`src/rtl/wb_arb_pkg.sv`:
```
// Shared types and constants for the two-master Wishbone arbiter.
package wb_arb_pkg;

    // Which master owns the slave bus; IDLE means no owner.
    typedef enum logic [1:0] {
        ST_IDLE = 2'd0,
        ST_GNT0 = 2'd1,
        ST_GNT1 = 2'd2
    } arb_state_e;

    // Wishbone cycle type identifiers.
    localparam logic [2:0] CTI_CLASSIC = 3'b000;
    localparam logic [2:0] CTI_INCR    = 3'b010;
    localparam logic [2:0] CTI_EOB     = 3'b111;

    // Width of the ack watchdog counter.
    localparam int WD_W = 8;

endpackage

```
`src/rtl/wb_arb_watchdog.sv`:
```
// Ack watchdog: counts strobe cycles without ack and flags expiry when the
// count reaches `timeout` (1..255). Expiry and clear both zero the count;
// clear has priority, so an ack on the expiry cycle wins.
module wb_arb_watchdog
    import wb_arb_pkg::*;
#(
    parameter int timeout = 255
) (
    input  logic clk_i,
    input  logic rst_i,
    input  logic clr_i,
    input  logic en_i,
    output logic expire_o
);

    localparam logic [WD_W-1:0] LAST_CNT = WD_W'(timeout - 1);

    logic [WD_W-1:0] cnt_q;
    logic [WD_W-1:0] cnt_d;

    // Expiry fires on the edge where the count would step to `timeout`.
    assign expire_o = en_i && !clr_i && (cnt_q == LAST_CNT);

    // Next count: clear, wrap to zero on expiry, or count a waiting strobe.
    always_comb begin
        cnt_d = cnt_q;
        if (clr_i || expire_o) begin
            cnt_d = '0;
        end else if (en_i) begin
            cnt_d = cnt_q + WD_W'(1);
        end
    end

    // Counter register with synchronous active-low reset.
    always_ff @(posedge clk_i) begin
        if (!rst_i) begin
            cnt_q <= '0;
        end else begin
            cnt_q <= cnt_d;
        end
    end

endmodule

```
`src/rtl/wb_arbiter2.sv`:
```
// Two-master Wishbone arbiter in front of a single RAM slave.
// m0 = instruction fetch, m1 = data. The grant is held for the whole bus
// cycle (cyc high); a watchdog forces release when the slave never acks.
// Optional build macro: WB_ARB_ROUND_ROBIN_EN -- when defined, contention is
// resolved in favour of the master that was not granted last; otherwise m0
// always wins contention.
// Handshake: a master transfer completes on each cycle where its stb and the
// routed ack are both high; cyc frames the whole (possibly burst) cycle.
module wb_arbiter2
    import wb_arb_pkg::*;
#(
    parameter int dat_width = 16,
    parameter int adr_width = 16,
    parameter int timeout   = 255
) (
    input  logic                 clk_i,
    input  logic                 rst_i,
    input  logic                 m0_cyc_i,
    input  logic                 m0_stb_i,
    input  logic                 m0_we_i,
    input  logic [adr_width-1:0] m0_adr_i,
    input  logic [dat_width-1:0] m0_dat_i,
    input  logic [3:0]           m0_sel_i,
    input  logic [2:0]           m0_cti_i,
    output logic [dat_width-1:0] m0_dat_o,
    output logic                 m0_ack_o,
    output logic                 m0_err_o,
    input  logic                 m1_cyc_i,
    input  logic                 m1_stb_i,
    input  logic                 m1_we_i,
    input  logic [adr_width-1:0] m1_adr_i,
    input  logic [dat_width-1:0] m1_dat_i,
    input  logic [3:0]           m1_sel_i,
    input  logic [2:0]           m1_cti_i,
    output logic [dat_width-1:0] m1_dat_o,
    output logic                 m1_ack_o,
    output logic                 m1_err_o,
    output logic                 s_cyc_o,
    output logic                 s_stb_o,
    output logic                 s_we_o,
    output logic [adr_width-1:0] s_adr_o,
    output logic [dat_width-1:0] s_dat_o,
    output logic [3:0]           s_sel_o,
    output logic [2:0]           s_cti_o,
    input  logic [dat_width-1:0] s_dat_i,
    input  logic                 s_ack_i,
    output logic [1:0]           state_o
);

    arb_state_e state_q, state_d;
    logic       last_q, last_d;
    logic       m0_err_q, m0_err_d;
    logic       m1_err_q, m1_err_d;
    logic       wd_clr, wd_en, wd_expire;
    logic       pick_m1;

`ifdef WB_ARB_ROUND_ROBIN_EN
    // Alternate: on contention hand the bus to whoever did not have it last.
    assign pick_m1 = ~last_q;
`else
    // Fixed priority: m0 always wins contention.
    assign pick_m1 = 1'b0;
`endif

    // Watchdog only runs while a grant is held and the slave is stalling.
    assign wd_clr = (state_q == ST_IDLE) || s_ack_i;
    assign wd_en  = s_stb_o && !s_ack_i;

    wb_arb_watchdog #(
        .timeout (timeout)
    ) u_watchdog (
        .clk_i    (clk_i),
        .rst_i    (rst_i),
        .clr_i    (wd_clr),
        .en_i     (wd_en),
        .expire_o (wd_expire)
    );

    // Grant FSM next state, last-granted tracking and timeout error pulses.
    always_comb begin
        state_d  = state_q;
        last_d   = last_q;
        m0_err_d = 1'b0;
        m1_err_d = 1'b0;
        case (state_q)
            ST_IDLE: begin
                if (m0_cyc_i && m1_cyc_i) begin
                    state_d = pick_m1 ? ST_GNT1 : ST_GNT0;
                    last_d  = pick_m1;
                end else if (m0_cyc_i) begin
                    state_d = ST_GNT0;
                    last_d  = 1'b0;
                end else if (m1_cyc_i) begin
                    state_d = ST_GNT1;
                    last_d  = 1'b1;
                end
            end
            ST_GNT0: begin
                if (wd_expire) begin
                    m0_err_d = 1'b1;
                    state_d  = ST_IDLE;
                end else if (!m0_cyc_i) begin
                    state_d = ST_IDLE;
                end
            end
            ST_GNT1: begin
                if (wd_expire) begin
                    m1_err_d = 1'b1;
                    state_d  = ST_IDLE;
                end else if (!m1_cyc_i) begin
                    state_d = ST_IDLE;
                end
            end
            default: state_d = ST_IDLE;
        endcase
    end

    // State, last-granted and error registers; reset aborts any bus cycle.
    always_ff @(posedge clk_i) begin
        if (!rst_i) begin
            state_q  <= ST_IDLE;
            last_q   <= 1'b1;
            m0_err_q <= 1'b0;
            m1_err_q <= 1'b0;
        end else begin
            state_q  <= state_d;
            last_q   <= last_d;
            m0_err_q <= m0_err_d;
            m1_err_q <= m1_err_d;
        end
    end

    // Route the owner's request to the slave and the slave's ack to the owner.
    always_comb begin
        s_cyc_o  = 1'b0;
        s_stb_o  = 1'b0;
        s_we_o   = 1'b0;
        s_adr_o  = m0_adr_i;
        s_dat_o  = m0_dat_i;
        s_sel_o  = m0_sel_i;
        s_cti_o  = m0_cti_i;
        m0_ack_o = 1'b0;
        m1_ack_o = 1'b0;
        case (state_q)
            ST_GNT0: begin
                s_cyc_o  = m0_cyc_i;
                s_stb_o  = m0_stb_i;
                s_we_o   = m0_we_i;
                m0_ack_o = s_ack_i;
            end
            ST_GNT1: begin
                s_cyc_o  = m1_cyc_i;
                s_stb_o  = m1_stb_i;
                s_we_o   = m1_we_i;
                s_adr_o  = m1_adr_i;
                s_dat_o  = m1_dat_i;
                s_sel_o  = m1_sel_i;
                s_cti_o  = m1_cti_i;
                m1_ack_o = s_ack_i;
            end
            default: ;
        endcase
    end

    assign m0_dat_o = s_dat_i;
    assign m1_dat_o = s_dat_i;
    assign m0_err_o = m0_err_q;
    assign m1_err_o = m1_err_q;
    assign state_o  = state_q;

endmodule

```
`config.mk`:
```
export PLATFORM = ihp-sg13g2
export DESIGN_NAME = wb_arbiter2
export DESIGN_NICKNAME = d
export VERILOG_FILES = /design/src/rtl/wb_arb_pkg.sv /design/src/rtl/wb_arb_watchdog.sv /design/src/rtl/wb_arbiter2.sv
export SDC_FILE = /design/constraint.sdc
export NUM_CORES = 1
export LEC_CHECK = 0
export ABC_CLOCK_PERIOD_IN_PS = 1000
export BUFFER_PORTS_ARGS = -buffer_cell sg13g2_buf_1
export CORE_MARGIN = 20
export CORE_UTILIZATION = 31
export CTS_CLUSTER_SIZE = 4
export DETAILED_ROUTE_END_ITERATION = 16
export GPL_TIMING_DRIVEN = 0
export PLACE_DENSITY = 0.77
export SYNTH_ARGS = -nofsm -noshare
export SYNTH_HDL_FRONTEND = slang
export SYNTH_SLANG_ARGS = --single-unit
```
`constraint.sdc`:
```
create_clock -name clk_i -period 1 [get_ports clk_i]
set_clock_uncertainty 0.05 [all_clocks]
set_input_delay 0.1 -clock clk_i [delete_from_list [all_inputs] [get_ports clk_i]]
set_output_delay 0.1 -clock clk_i [all_outputs]
set_load 0.02 [all_outputs]
```
* Yosys cells after proc, flatten, opt, wreduce, memory -nomap -nowiden *
Cells that the tools add are included.

word-level totals
  register bits after elaboration = 12
  input port bits = 103
  output and inout bits = 80
  word-level logic and storage cells = 43

operators by class
  add/sub/neg operators = 1
  equal/unequal tests = 6
  mux-type cells = 18
  bitwise operators = 1
  reductions and logical operators = 13

operators with widths
  kind                                                                      count
  16-bit 2-to-1 mux                                                         2
  2-bit 2-to-1 mux                                                          7
  8-bit by 1-bit adder with 8-bit output (second input constant)            1
  8-bit == test (second input constant)                                     1
  3-bit by 2-bit inequality test with 1-bit output (second input constant)  2
  1-bit case mux with 2 select lines                                        3
  2-bit case mux with 3 select lines                                        1
  1-bit logical AND                                                         4
  4-bit 2-to-1 mux                                                          1
  4-bit by 3-bit inequality test with 1-bit output (second input constant)  1
  2-bit AND reduction                                                       2
  1-bit 2-to-1 mux                                                          3
  3-bit 2-to-1 mux                                                          1
  3-bit AND reduction                                                       1
  2-bit by 1-bit == test with 1-bit output (second input constant)          1
  2-bit == test (second input constant)                                     1
  1-bit zero test                                                           2
  2-bit zero test                                                           1
  1-bit logical OR                                                          2
  2-bit OR reduction                                                        1
  1-bit NOT                                                                 1

* Longest topological paths before layout *
  depth in word-level cells = 7
  gate-level depth with buffers = 6
  mapped depth without buffers = 4

* Modules after synthesis *
Synthesis repeated with hierarchy kept, for this count alone.

unflattened totals
  cells, all modules = 153
  area total of the unflattened synthesis = 2427.7 µm²

by module, submodules not included
  module           instances  cells each  area an instance (µm²)  sequential area each (µm²)
  wb_arbiter2      1          106         1614.8                  196.0
  wb_arb_watchdog  1          47          812.9                   391.9

* Least setup slack after synthesis *
Ideal clock, no wire load.

  path kind = register to register
  start point = register u_watchdog.cnt_q[1]
  end point = register u_watchdog.cnt_q[3]
  library setup time = 0.125 ns
  arrival = 0.933 ns
  data required time = 0.825 ns
  path slack = -0.108 ns
  stages on the path, launching flop included = 7
  path buffers = 2
  period minus slack after synthesis = 1.108 ns
  path through = dfrbpq_1 > and4_1 > buf_8 > nand4_1 > o21ai_1 > buf_2 > a21oi_1

between the ends
  word-level cells in the longest chain between the ends = 4
  elaborated cells between the ends (all ways) = 5
  those cells by class = add/sub: 1; eq/ne: 1; reduce/logical: 3

ends and longest elaborated chain
  what                                                                                            line                   RTL
  start: declaration                                                                              wb_arb_watchdog.sv:18  logic [WD_W-1:0] cnt_q;
  start signal: assignment                                                                        wb_arb_watchdog.sv:39  cnt_q <= cnt_d;
  parallel branches: the longest is 4 deep, another holds 8-bit by 1-bit adder with 8-bit output  n/a

Several ways; the timed one is not identified.
A chain may end at the register's enable or synchronous reset.

* Worst setup path after layout *
  start point = register state_q[1] (netlist: state_o[1])
  end point = output port s_adr_o[2]

between the ends
  word-level cells in the longest chain between the ends = 2

ends and longest elaborated chain
  what                      line                RTL
  start: declaration        wb_arbiter2.sv:50   arb_state_e state_q, state_d;
  start signal: assignment  wb_arbiter2.sv:126  state_q <= state_d;
  2-bit == test             wb_arbiter2.sv:144  case (state_q)
  16-bit 2-to-1 mux         wb_arbiter2.sv:144
  end: declaration          wb_arbiter2.sv:41   output logic [adr_width-1:0] s_adr_o,

Every way passes these cells.

==> out/metrics.cfg <==
[drt]
drc = 0
first_pass_iters = 4
drt_iter0_drc = 95
postRouteAntennaNets = 0
viasPerCell = 5.223
vias = 1922
wire_per_inst_um = 32.91
finalWirelength_mm = 12.11
drt-metal2-wl_mm = 6.859
wl_metal4_um = 734
wl_metal3_mm = 4.516

[worst_setup_path]
critPathCaptureType = output port
setup.worst_path.start_class = flop
required_ps = 850
critPathKind = flop to output port
r2r-start = state_o[1]$_SDFFE_PN0P_
r2r_slack_ps = -110
worst_ep_arrival_time_ps = 980
cp_max_fo = 8
r2r_end = u_watchdog.cnt_q[3]$_SDFFE_PP0P_
reg2regPathDepth = 6

[cells_and_area]
area_delta_synth_final_pct = 100.2
final_layout_size_suffix_gt1_frac = 0.2418
seq_area_um2 = 598.8
layout_commonest_cell = buf_1
layout_common_cells = 174 x buf_1, 39 x mux2_1, 32 x buf_2
final_nets = 473
multi_input_area_mm2 = 0.001335
n_fill_cell = 355
layout.cells.non_filler = 368
n_antenna_cell = 0

[min_path]
worstHoldEndpoint = state_o[1]$_SDFFE_PN0P_
hp-start = rst_i
whs_path_depth = 3
hold_path.class = input pin to flop

[power]
p_clk_frac = 0.135
seqPwrFrac = 0.432
p_leak_nw = 177.5
swShare = 0.2641
pwr-share-comb = 0.433
ir_worst_vdd_uv = 2841
pwr_density_cell_mw_per_mm2 = 344.3
power.switching_uw = 401.6
p_int_mw = 1.119

[floorplanning]
coreArea_mm2 = 0.006668
initial_utilization = 0.3309
rows = 21
die_h_um = 124.4
n_tap_cell = 0
dieWidth_um = 124.4
die_area_mm2 = 0.01547
io_pins = 183

[global_routing]
grt_usage = 0.1003
overflow = 0
grt_antenna_before_repair = 0
grt_pass1_vias = 1865
grt_max_degree = 9
grt_pass1_wl_mm = 16.26

[logic_synthesis]
syn_area_mm2 = 0.002206
avgSynthCellArea_um2 = 14.23
yosysSeqAreaShare = 0.2665
yosysWarnings = 1
synthTopCellsByArea = mux2_1 32%, dfrbpq_1 27%, buf_1 13%
yosys_most_used_dff = dfrbpq_1
synth_largest_area_cell = mux2_1
synth_top_cell_area_share = 0.3207
synth.ff_latch_count = 12
synth_cell_type_count = 26
postSynthCellCount = 155

[placement]
io_buffers = 166
place_ws_ps = -407.4
gp_congestion = 0.6464
place_inst = 338
dp_hpwl_mm = 9.454

[cts]
clkTransAtPathRegs_ps = 40
cts_buffers = 3
cts_max_path_buffers = 2
h-tree-depth = 1
insertion_delay_ps = 170
cts_tree = built
cts_sinks = 12
root_buffer = buf_4

[sta]
period_share = 1.132
max_freq_mhz = 883.2
finalSetupViolations = 56
hold_viol = 0
worst_pin_slew_ps = 151.7
drv_slew = 0
timing.final.ws_setup_ps = -132.2
finalCriticalPeriod_ps = 1132
drv_fanout = 0
slew_headroom = 0.9395
rsz0062_at_grt = yes

[run]
maxCapViolations = 0

[outcome]
status = finished, violations left
violations = negative setup slack

[how the worst max path moves through the flow]
stage / slack, ps / depth (start not counted) / from / endpoint
6_report: -130 / 6 / state_o[1]$_SDFFE_PN0P_ / s_adr_o[2]
5_1_grt: -180 / 6 / state_o[1]$_SDFFE_PN0P_ / s_dat_o[9]
4_1_cts: -200 / 6 / state_o[0]$_SDFFE_PN0P_ / s_adr_o[2]
3_5_place_dp: -410 / 7 / state_o[0]$_SDFFE_PN0P_ / s_adr_o[11]
3_3_place_gp: -160 / 6 / u_watchdog.cnt_q[2]$_SDFFE_PP0P_ / u_watchdog.cnt_q[3]$_SDFFE_PP0P_
2_1_floorplan: -50 / 6 / u_watchdog.cnt_q[2]$_SDFFE_PP0P_ / u_watchdog.cnt_q[3]$_SDFFE_PP0P_
[cells by family after synthesis]
| logic type | Yosys count | synth area share |
|---|---|---|
| buf+inv | 47 | 0.1571 |
| simple gates | 34 | 0.1521 |
| compound gates | 20 | 0.08714 |
| mux | 39 | 0.3207 |
| other cells | 1 | 0.003290 |
| xor+xnor | 2 | 0.01316 |
| flops | 12 | 0.2665 |
[flip-flops by register name, summed over array words and instances, names as in the netlist]
name / count
state_o: 2
m0_err_o: 1
m1_err_o: 1
u_watchdog.cnt_q: 8
[worst max-delay path, stage by stage (launching register included)]
cell	delay, ps
dfrbpq_2	210
buf_8	80
nand2b_2	70
buf_2	100
buf_8	90
mux2_1	160
buf_8	90
[timing repair]
| item | 4_1_cts | 5_1_grt |
|---|---|---|
| cloned | 0 | 0 |
| resized for setup | 98 | 16 |
| setup endpoints to repair | 56 | 57 |
| pin swaps | 11 | 8 |
| hold buffers | 0 | 0 |
| setup buffers | 25 | 7 |
[per-stage QoR]
step	setup TNS, ps	cell area (um^2)	power [mW]	hold WS [ps]	utilization
6_report	-5461	4418	1.521	60.61	0.6626
5_1_grt	-8411	4418	1.570	70.54	0.6626
2_1_floorplan	-350.2	2301	0.9290	134.4	-
4_1_cts	-9727	4280	1.478	44.96	0.6419
3_3_place_gp	-2990	3505	1.123	222.7	0.5257
3_5_place_dp	-13870	3549	1.137	206.4	0.5322
[synth_stat cells, types with 4 or more instances]
cell,count
dfrbpq_1,12
nor2b_1,4
a21oi_1,9
o21ai_1,7
inv_1,7
nand3b_1,4
buf_1,38
mux2_1,39
nand3_1,5
nor2_1,4
[power groups by stage]
stage	Sequential, mW	Combinational [mW]	Clock (mW)
floorplan	0.668	0.261	0
global placement	0.668	0.456	0
detailed placement	0.664	0.473	0
CTS	0.656	0.611	0.211
global route	0.657	0.692	0.221
finish	0.657	0.659	0.205
[metal layers]
layer   track usage  vias up  part of all wire
Metal1            -      931                 -
Metal2       0.2747      916              0.57
Metal3       0.1359       75              0.37
Metal4     0.009679        0             0.061
Metal5            0        -                 0
[area by class of cell]
type | count | area share
repair buffers | 202 | 0.4595
multi-input cells | 95 | 0.3023
flip-flops and latches | 12 | 0.1355
plain buffers | 37 | 0.06407
tie cells | 12 | 0.01971
clock buffers | 3 | 0.009856
inverters | 7 | 0.009035
Note: power is estimated with default switching activity, not from simulation.
